==> config.mk <==
export PLATFORM = ihp-sg13g2
export DESIGN_NAME = rom_access_arbiter
export DESIGN_NICKNAME = d
export VERILOG_FILES = /design/src/rtl/rom_access_arbiter.sv
export SDC_FILE = /design/constraint.sdc
export NUM_CORES = 1
export LEC_CHECK = 0
export ABC_AREA = 1
export BUFFER_PORTS_ARGS = -buffer_cell sg13g2_buf_2
export CAP_MARGIN = 10
export CORE_MARGIN = 20
export CORE_UTILIZATION = 46
export CTS_CLUSTER_DIAMETER = 200
export DETAILED_ROUTE_END_ITERATION = 10
export GPL_ROUTABILITY_DRIVEN = 0
export PLACE_DENSITY = 0.75
export RECOVER_POWER = 100
export SYNTH_ARGS = -nofsm -noshare
export SYNTH_HDL_FRONTEND = slang
export SYNTH_SLANG_ARGS = --single-unit
==> constraint.sdc <==
create_clock -name iClk -period 0.85 [get_ports iClk]
set_clock_uncertainty 0.05 [all_clocks]
set_input_delay 0.17 -clock iClk [delete_from_list [all_inputs] [get_ports iClk]]
set_output_delay 0.17 -clock iClk [all_outputs]
set_load 0.01 [all_outputs]
==> src/rtl/rom_access_arbiter.sv <==
// Two-port arbiter in front of a single-port registered program ROM.
// Port A is instruction fetch, port B is the debug/boot loader; each read returns two cycles after its grant.
module rom_access_arbiter #(
    parameter int ADDR_W       = 8,
    parameter int DATA_W       = 32,
    parameter int FIXED_PRIO   = 0,
    parameter int STARVE_LIMIT = 16
) (
    input  logic              iClk,
    input  logic              iReset,

    input  logic              iReqA,
    input  logic [ADDR_W-1:0] iAddrA,
    output logic              oGntA,
    output logic              oValidA,
    output logic [DATA_W-1:0] oDataA,

    input  logic              iReqB,
    input  logic [ADDR_W-1:0] iAddrB,
    output logic              oGntB,
    output logic              oValidB,
    output logic [DATA_W-1:0] oDataB,

    output logic [ADDR_W-1:0] oRomAddr,
    output logic              oRomEnable,
    input  logic [DATA_W-1:0] iRomData
);

    localparam int              CNT_W = (STARVE_LIMIT > 0) ? $clog2(STARVE_LIMIT + 1) : 1;
    localparam logic [CNT_W-1:0] LIMIT = CNT_W'(STARVE_LIMIT);

    typedef enum logic {
        PORT_A = 1'b0,
        PORT_B = 1'b1
    } port_e;

    port_e              last_q, last_d;
    logic [CNT_W-1:0]   starve_q, starve_d;
    logic               issue_q;
    port_e              tag_q;
    logic               valid_a_q, valid_b_q;
    logic [DATA_W-1:0]  data_a_q, data_b_q;

    logic               gnt_a, gnt_b;
    logic               force_b;

    // B has waited long enough that fixed priority must yield to it.
    assign force_b = (STARVE_LIMIT != 0) && (starve_q >= LIMIT);

    // NOTE: every signal written here gets a default first, so no path can leave it unassigned and infer a latch.
    always_comb begin
        gnt_a = 1'b0;
        gnt_b = 1'b0;
        if (!iReset) begin
            if (iReqA && iReqB) begin
                if (FIXED_PRIO != 0) begin
                    if (force_b) gnt_b = 1'b1;
                    else         gnt_a = 1'b1;
                end else if (last_q == PORT_B) begin
                    gnt_a = 1'b1;
                end else begin
                    gnt_b = 1'b1;
                end
            end else begin
                gnt_a = iReqA;
                gnt_b = iReqB;
            end
        end
    end

    always_comb begin
        last_d   = last_q;
        starve_d = '0;
        if (gnt_a)      last_d = PORT_A;
        else if (gnt_b) last_d = PORT_B;

        if ((FIXED_PRIO != 0) && iReqB && !gnt_b) begin
            starve_d = (starve_q == LIMIT) ? starve_q : starve_q + 1'b1;
        end
    end

    // NOTE: state registers use non-blocking assignments so every flop samples the pre-edge values of the others.
    always_ff @(posedge iClk) begin
        if (iReset) begin
            last_q    <= PORT_B;
            starve_q  <= '0;
            issue_q   <= 1'b0;
            tag_q     <= PORT_A;
            valid_a_q <= 1'b0;
            valid_b_q <= 1'b0;
        end else begin
            last_q    <= last_d;
            starve_q  <= starve_d;
            issue_q   <= gnt_a || gnt_b;
            tag_q     <= gnt_b ? PORT_B : PORT_A;
            valid_a_q <= issue_q && (tag_q == PORT_A);
            valid_b_q <= issue_q && (tag_q == PORT_B);
        end
    end

    // The ROM word is on iRomData during the data phase; only the issuing port's register takes it.
    always_ff @(posedge iClk) begin
        if (iReset) begin
            data_a_q <= '0;
            data_b_q <= '0;
        end else if (issue_q) begin
            if (tag_q == PORT_A) data_a_q <= iRomData;
            else                 data_b_q <= iRomData;
        end
    end

    assign oGntA      = gnt_a;
    assign oGntB      = gnt_b;
    assign oRomAddr   = gnt_a ? iAddrA : (gnt_b ? iAddrB : '0);
    assign oRomEnable = issue_q;
    assign oValidA    = valid_a_q;
    assign oValidB    = valid_b_q;
    assign oDataA     = data_a_q;
    assign oDataB     = data_b_q;

endmodule

==> results.yml, run 1 <==
status:
  status: "finished with violations"
  violations: "max-fanout violations, negative setup slack"
layout:
  drive_above_1_share_pct: 42.18
  multi_input_area_mm2: 0.002616
  n_antenna_cell: 0
  n_fill_cell: 402
  nets: 797
  most-common-layout-cells: "buf_2 (115), buf_1 (79), tiehi (69)"
  instances_no_fill: 754
  area_growth_pct: 76.33
  final_common_cell: "buf_2"
  register_area_mm2: 0.003424
grt:
  grt-ovfl-total: 0
  antenna_found_initial: 0
  grt_first_pass_wirelength_um: 24850
  track_usage_pct: 9.293
  grt_max_degree: 17
  grt_pass1_vias: 3553
timing:
  drv_fanout: 1
  tightest_slew_ns: 0.2361
  final_max_slew_viol_count: 0
  maxSlewHeadroom_pct: 90.59
  timing.final.hold_violations: 0
  final-setup-viol-count: 85
  setup_ws_ns: -0.3167
  grt_setup_unrepaired: "true"
  period_share_pct: 137.3
  fmax_mhz: 857.1
  finalCriticalPeriod_ns: 1.167
synthesis:
  mappedNetlistArea_mm2: 0.006256
  synth_area_per_cell_um2: 15.84
  ys_warn_count: 1
  synth_cell_type_count: 18
  seq_area_frac_synth_pct: 54.03
  synth_cells: 395
  synth-seq-cells: 69
  ys.flop_type: "dfrbpq_1"
die:
  ioPinCount: 129
  die-height_um: 156.6
  die_w_um: 156.6
  tap_cells: 0
  rows: 30
  start_util_pct: 47.49
  die_area_mm2: 0.02453
  core_area_mm2: 0.01317
critical_path:
  max_stage_delay_ns: 0.20
  crit_chain: "inv_2, nand2_2, buf_8, nand3_1, nand2_1, buf_2"
  rrSetupSlack_ns: -0.29
  critical-path-top-delay-family: "buffers and inverters"
  cp_max_fo: 8
  critPathSlowestCell: "dfrbpq_2"
  cp.buffers_inverters: 3
  required_ns: 0.63
  endpoint_kind: "output port"
  crit_type: "reg2out"
  arrival_ns: 0.95
  startpoint_type: "register"
cts:
  tritoncts: "done"
  ctsRootBufferMaster: "buf_4"
  cts_buffers: 17
  clk_pin_slew_ns: 0.03
  htreeDepth: 4
  clkLatencyLatePin_ns: 0.34
  numClockSinks: 69
  cts.path.max_buffers: 2
routing:
  post_drt_via_cell_ratio: 5.436
  drt_iter0_drc: 318
  drt_wl_total_um: 21110
  drt_first_pass_iters: 5
  drc_errors: 0
  wl_metal4_um: 1997
  drt-wirelength-per-cell_um: 28.00
  route.vias.total: 4099
  drtAntennaViolNets: 0
  routedLengthmetal2_um: 11300
  wl_metal3_um: 7802
  top_layer_used: "Metal5"
placed_design:
  portBuffers: 128
  detailed_place_hpwl_um: 11540
  dp.cells: 620
min_path:
  hp-class: "in2reg"
flow_run:
  max_cap_viol_count: 0
pwr:
  power_w: 0.008505
  vdd_drop_max_mv: 12.83
  power.density_mw_per_mm2: 771.0
  p_leak_nw: 270.2
[cell usage after synthesis, types with 2 or more instances]
library cell | n | share of area (%)
buf_8 | 5 | 1.9
nand2b_2 | 30 | 7.0
and2_1 | 3 | 0.44
dfrbpq_1 | 69 | 54
nor2_2 | 3 | 0.52
a21oi_1 | 33 | 4.8
buf_4 | 3 | 0.70
buf_1 | 6 | 0.70
nand2_1 | 107 | 12
inv_1 | 37 | 3.2
nor2_1 | 2 | 0.23
nand2b_1 | 2 | 0.29
nand3_1 | 49 | 7.1
buf_2 | 10 | 1.5
nand2_2 | 2 | 0.35
nor2b_1 | 32 | 4.6
[power by group]
group,switching (W),total (W),internal (W)
Clock,0.000987,0.00245,0.00146
Sequential,0.0000649,0.00466,0.00460
Combinational,0.000610,0.00140,0.000788
Total,0.00166,0.00851,0.00684
[per-stage QoR]
stage	TNS [ns]	setup slack, ns	cell area, µm²	utilization, %	hold WS, ns
3_3_place_gp	-0.6438	-0.05107	8294	62.96	0.2375
5_1_grt	-13.73	-0.3820	11030	83.75	0.004451
2_1_floorplan	0	0.001172	6750	-	0.2320
4_1_cts	-3.983	-0.2869	10040	76.18	0.008795
3_5_place_dp	-1.845	-0.1131	8294	62.96	0.2425
6_report	-8.969	-0.3167	11030	83.75	0.02244
[routing by layer]
| layer | global-route usage [%] | up-vias |
|---|---|---|
| Metal5 | 0 | - |
| Metal1 | - | 1932 |
| Metal3 | 13.16 | 252 |
| Metal2 | 25.37 | 1913 |
| Metal4 | 0.1325 | 2 |
[cell type report]
class	count	share of cell area, %
Timing Repair Buffer	287	34.67
Sequential cell	69	31.04
Multi-Input combinational cell	263	23.72
Tie cell	69	4.539
Clock buffer	17	3.553
Inverter	38	1.941
Clock inverter	11	0.5428
[worst reg2reg max path, stage by stage (launching register included)]
cell and delay, ns:
dfrbpq_2 0.21, inv_2 0.04, nand2_2 0.05, buf_2 0.09, buf_2 0.07, buf_1 0.06, buf_1 0.07, buf_1 0.08
buf_1 0.07, buf_1 0.06, buf_1 0.06, buf_1 0.06, nand3_1 0.05
[registers in the layout (all words and copies together) (netlist names)]
signal,count
oDataA,32
oDataB,32
last_q,1
oRomEnable,1
oValidA,1
oValidB,1
tag_q,1
[kinds of logic after synthesis]
logic type | after synthesis | share of synthesized area (%)
AO/OA/AOI/OAI | 33 | 4.785
other | 1 | 0.1160
buffers and inverters | 62 | 8.121
AND/OR/NAND/NOR | 230 | 32.95
flip-flops | 69 | 54.03
[path summary, 6_finish.rpt]
kind,start,end,cells after the start
worst max register to register,last_q,last_q,12
worst min register to register,oDataB[13],oDataB[13],2
worst min-delay path,iRomData[15],oDataB[15],3
worst max-delay path,last_q,oRomAddr[2],6
[timing repair]
item	CTS	global route
gates resized for setup	62	112
setup buffers	39	44
setup endpoints to repair	92	140
hold buffers	31	0
endpoints found under the hold margin	31	0
pin swaps	13	25
Power figures use the tool's default switching activity.
==> run 2, diff against run 1 <==
--- a/config.mk
+++ b/config.mk
@@ -13,7 +13,7 @@
 export CTS_CLUSTER_DIAMETER = 200
 export DETAILED_ROUTE_END_ITERATION = 10
 export GPL_ROUTABILITY_DRIVEN = 0
-export PLACE_DENSITY = 0.75
+export PLACE_DENSITY_LB_ADDON = 0.3
 export RECOVER_POWER = 100
 export SYNTH_ARGS = -nofsm -noshare
 export SYNTH_HDL_FRONTEND = slang
==> run 2 against run 1 <==
  * The run still ends with max-fanout violations, negative setup slack unresolved
  * Cell area is 3.0% lower
  * Clock-buffer cell count stayed put
  * Sequential cell count stayed put
  * Total power is 1.4% lower
  * Hold slack better by 0.051 ns
  * Critical path depth stayed put
  * Global-route usage is 0.78 points lower
  * Via count is 9.4% lower
  * Clock power hardly changed
  * First-iteration DRC count is 14% lower
  * Critical path type unchanged
  * Largest cell class unchanged
  * Largest power group unchanged
==> results.yml, run 2 (synthesized netlist as in run 1, its figures left out) <==
status:
  status: "finished with violations"
  violations: "max-fanout violations, negative setup slack"
layout:
  drive_above_1_share_pct: 38.08
  area_growth_pct: 70.97
  multi_input_area_mm2: 0.002473
  n_fill_cell: 463
  register_area_mm2: 0.003431
  instances_no_fill: 738
  final_common_cell: "buf_2"
  final_cell_area_mm2: 0.01070
  finish.utilization_pct: 81.20
  most-common-layout-cells: "buf_2 (109), nand2_1 (92), buf_8 (69), tiehi (69), buf_1 (65)"
  nets: 781
  n_antenna_cell: 0
cts:
  ctsRootBufferMaster: "buf_4"
  htreeDepth: 4
  tritoncts: "done"
  numClockSinks: 69
  cts_buffers: 17
  cts.path.max_buffers: 2
  clkLatencyLatePin_ns: 0.33
  clk_pin_slew_ns: 0.04
routing:
  wl_metal4_um: 1109
  wl_metal3_um: 6781
  drt_iter0_drc: 275
  routedLengthmetal2_um: 10040
  drt-wirelength-per-cell_um: 24.29
  drc_errors: 0
  post_drt_via_cell_ratio: 5.030
  drt_wl_total_um: 17930
  drtAntennaViolNets: 0
  drt_first_pass_iters: 4
  route.vias.total: 3712
grt:
  grt_pass1_vias: 3475
  track_usage_pct: 8.511
  antenna_found_initial: 0
  grt-ovfl-total: 0
  grt_first_pass_wirelength_um: 23130
  grt_max_degree: 17
pwr:
  vdd_drop_max_mv: 13.36
  p_leak_nw: 277.4
  power.density_mw_per_mm2: 783.8
timing:
  maxSlewHeadroom_pct: 92.47
  drv_fanout: 1
  tns_ns: -7.658
  finalCriticalPeriod_ns: 1.153
  timing.final.hold_violations: 0
  period_share_pct: 135.7
  final_max_slew_viol_count: 0
  final-setup-viol-count: 70
  grt_setup_unrepaired: "true"
  fmax_mhz: 867.2
  worst_hold_slack_ns: 0.07322
  tightest_slew_ns: 0.1889
  setup_ws_ns: -0.3031
min_path:
  hp-start: "iReqB"
  hold_depth: 4
  hp-class: "in2reg"
  min_to: "oRomEnable"
critical_path:
  r2r_start: "last_q"
  crit_type: "reg2out"
  max_stage_delay_ns: 0.20
  cp_max_fo: 3
  critical-path-top-delay-family: "buffers and inverters"
  cp.buffers_inverters: 4
  endpoint_kind: "output port"
  arrival_ns: 0.93
  timing.rr.end: "tag_q"
  required_ns: 0.63
  crit_chain: "inv_2, nand2_2, buf_1, buf_2, and2_1, buf_2"
  critPathMostFrequentCell: "buf_2"
  reg2reg_depth: 11
  critPathSlowestCell: "dfrbpq_2"
  startpoint_type: "register"
  rrSetupSlack_ns: -0.26
die:
  rows: 30
  start_util_pct: 47.49
  die-height_um: 156.6
  die_w_um: 156.6
  ioPinCount: 129
  tap_cells: 0
  core_area_mm2: 0.01317
  die_area_mm2: 0.02453
flow_run:
  max_cap_viol_count: 0
placed_design:
  detailed_place_hpwl_um: 11560
  place_area_mm2: 0.008295
  dp.cells: 616
  portBuffers: 128
-- run 2: cell count changes in the layout (fill, tap and decap cells not counted), moves of 4 or more --
cell	delta
buf_2	-6
a21oi_1	+5
a21oi_2	-5
nand2_2	-30
dfrbpq_1	-4
buf_4	+4
nand2_1	+30
dfrbpq_2	+4
buf_16	-4
buf_1	-14
-- run 2: worst register-to-register path, stage by stage, from the launching register on --
cell,delay (ns)
dfrbpq_2,0.21
nand2_2,0.07
buf_2,0.09
buf_1,0.07
buf_1,0.06
buf_1,0.06
buf_1,0.06
buf_1,0.07
buf_1,0.06
buf_1,0.07
buf_1,0.06
and2_1,0.08
-- run 2: worst max-delay path by stage --
stage,from,endpoint,slack [ns],cells after the start
6_report,last_q,oGntA,-0.30,6
3_3_place_gp,oRomEnable,oDataB[4],-0.07,4
2_1_floorplan,oRomEnable,oDataA[0],0.001,6
5_1_grt,last_q,oRomAddr[7],-0.37,6
3_5_place_dp,oRomEnable,oDataB[31],-0.11,4
4_1_cts,last_q,oRomAddr[1],-0.28,6
-- run 2: power breakdown --
| group | total [W] | switching (W) | internal (W) |
|---|---|---|---|
| combinational | 0.00127 | 0.000528 | 0.000740 |
| clock | 0.00245 | 0.000993 | 0.00146 |
| sequential | 0.00467 | 0.0000659 | 0.00460 |
| total | 0.00838 | 0.00159 | 0.00680 |
-- run 2: layout make-up --
| class | count | area share [%] |
|---|---|---|
| clock buffers | 17 | 3.664 |
| repair buffers | 271 | 33.89 |
| flip-flops and latches | 69 | 32.08 |
| inverters | 38 | 2.002 |
| clock inverters | 11 | 0.5598 |
| tie cells | 69 | 4.682 |
| multi-input cells | 263 | 23.12 |
-- run 2: timing repair --
item | in CTS | in global routing
hold endpoints to repair | 32 | 0
endpoints found under the setup margin | 81 | 135
resized for setup | 30 | 101
setup buffers | 16 | 48
hold buffers | 33 | 0
pin swaps | 10 | 13
-- run 2: through the flow --
step | worst slack (ns) | power (W)
after floorplan | 0.001172 | 0.005130
after global placement | -0.06781 | 0.005524
after detailed placement | -0.1068 | 0.005544
after CTS | -0.2784 | 0.008123
after global routing | -0.3697 | 0.008659
final | -0.3031 | 0.008384
-- run 2: metal layers --
layer	share of wire, %	vias to the layer above	GRT usage, %
Metal5	0	-	0
Metal4	6.2	0	0
Metal3	38	129	12.80
Metal2	56	1681	22.38
Metal1	-	1902	-
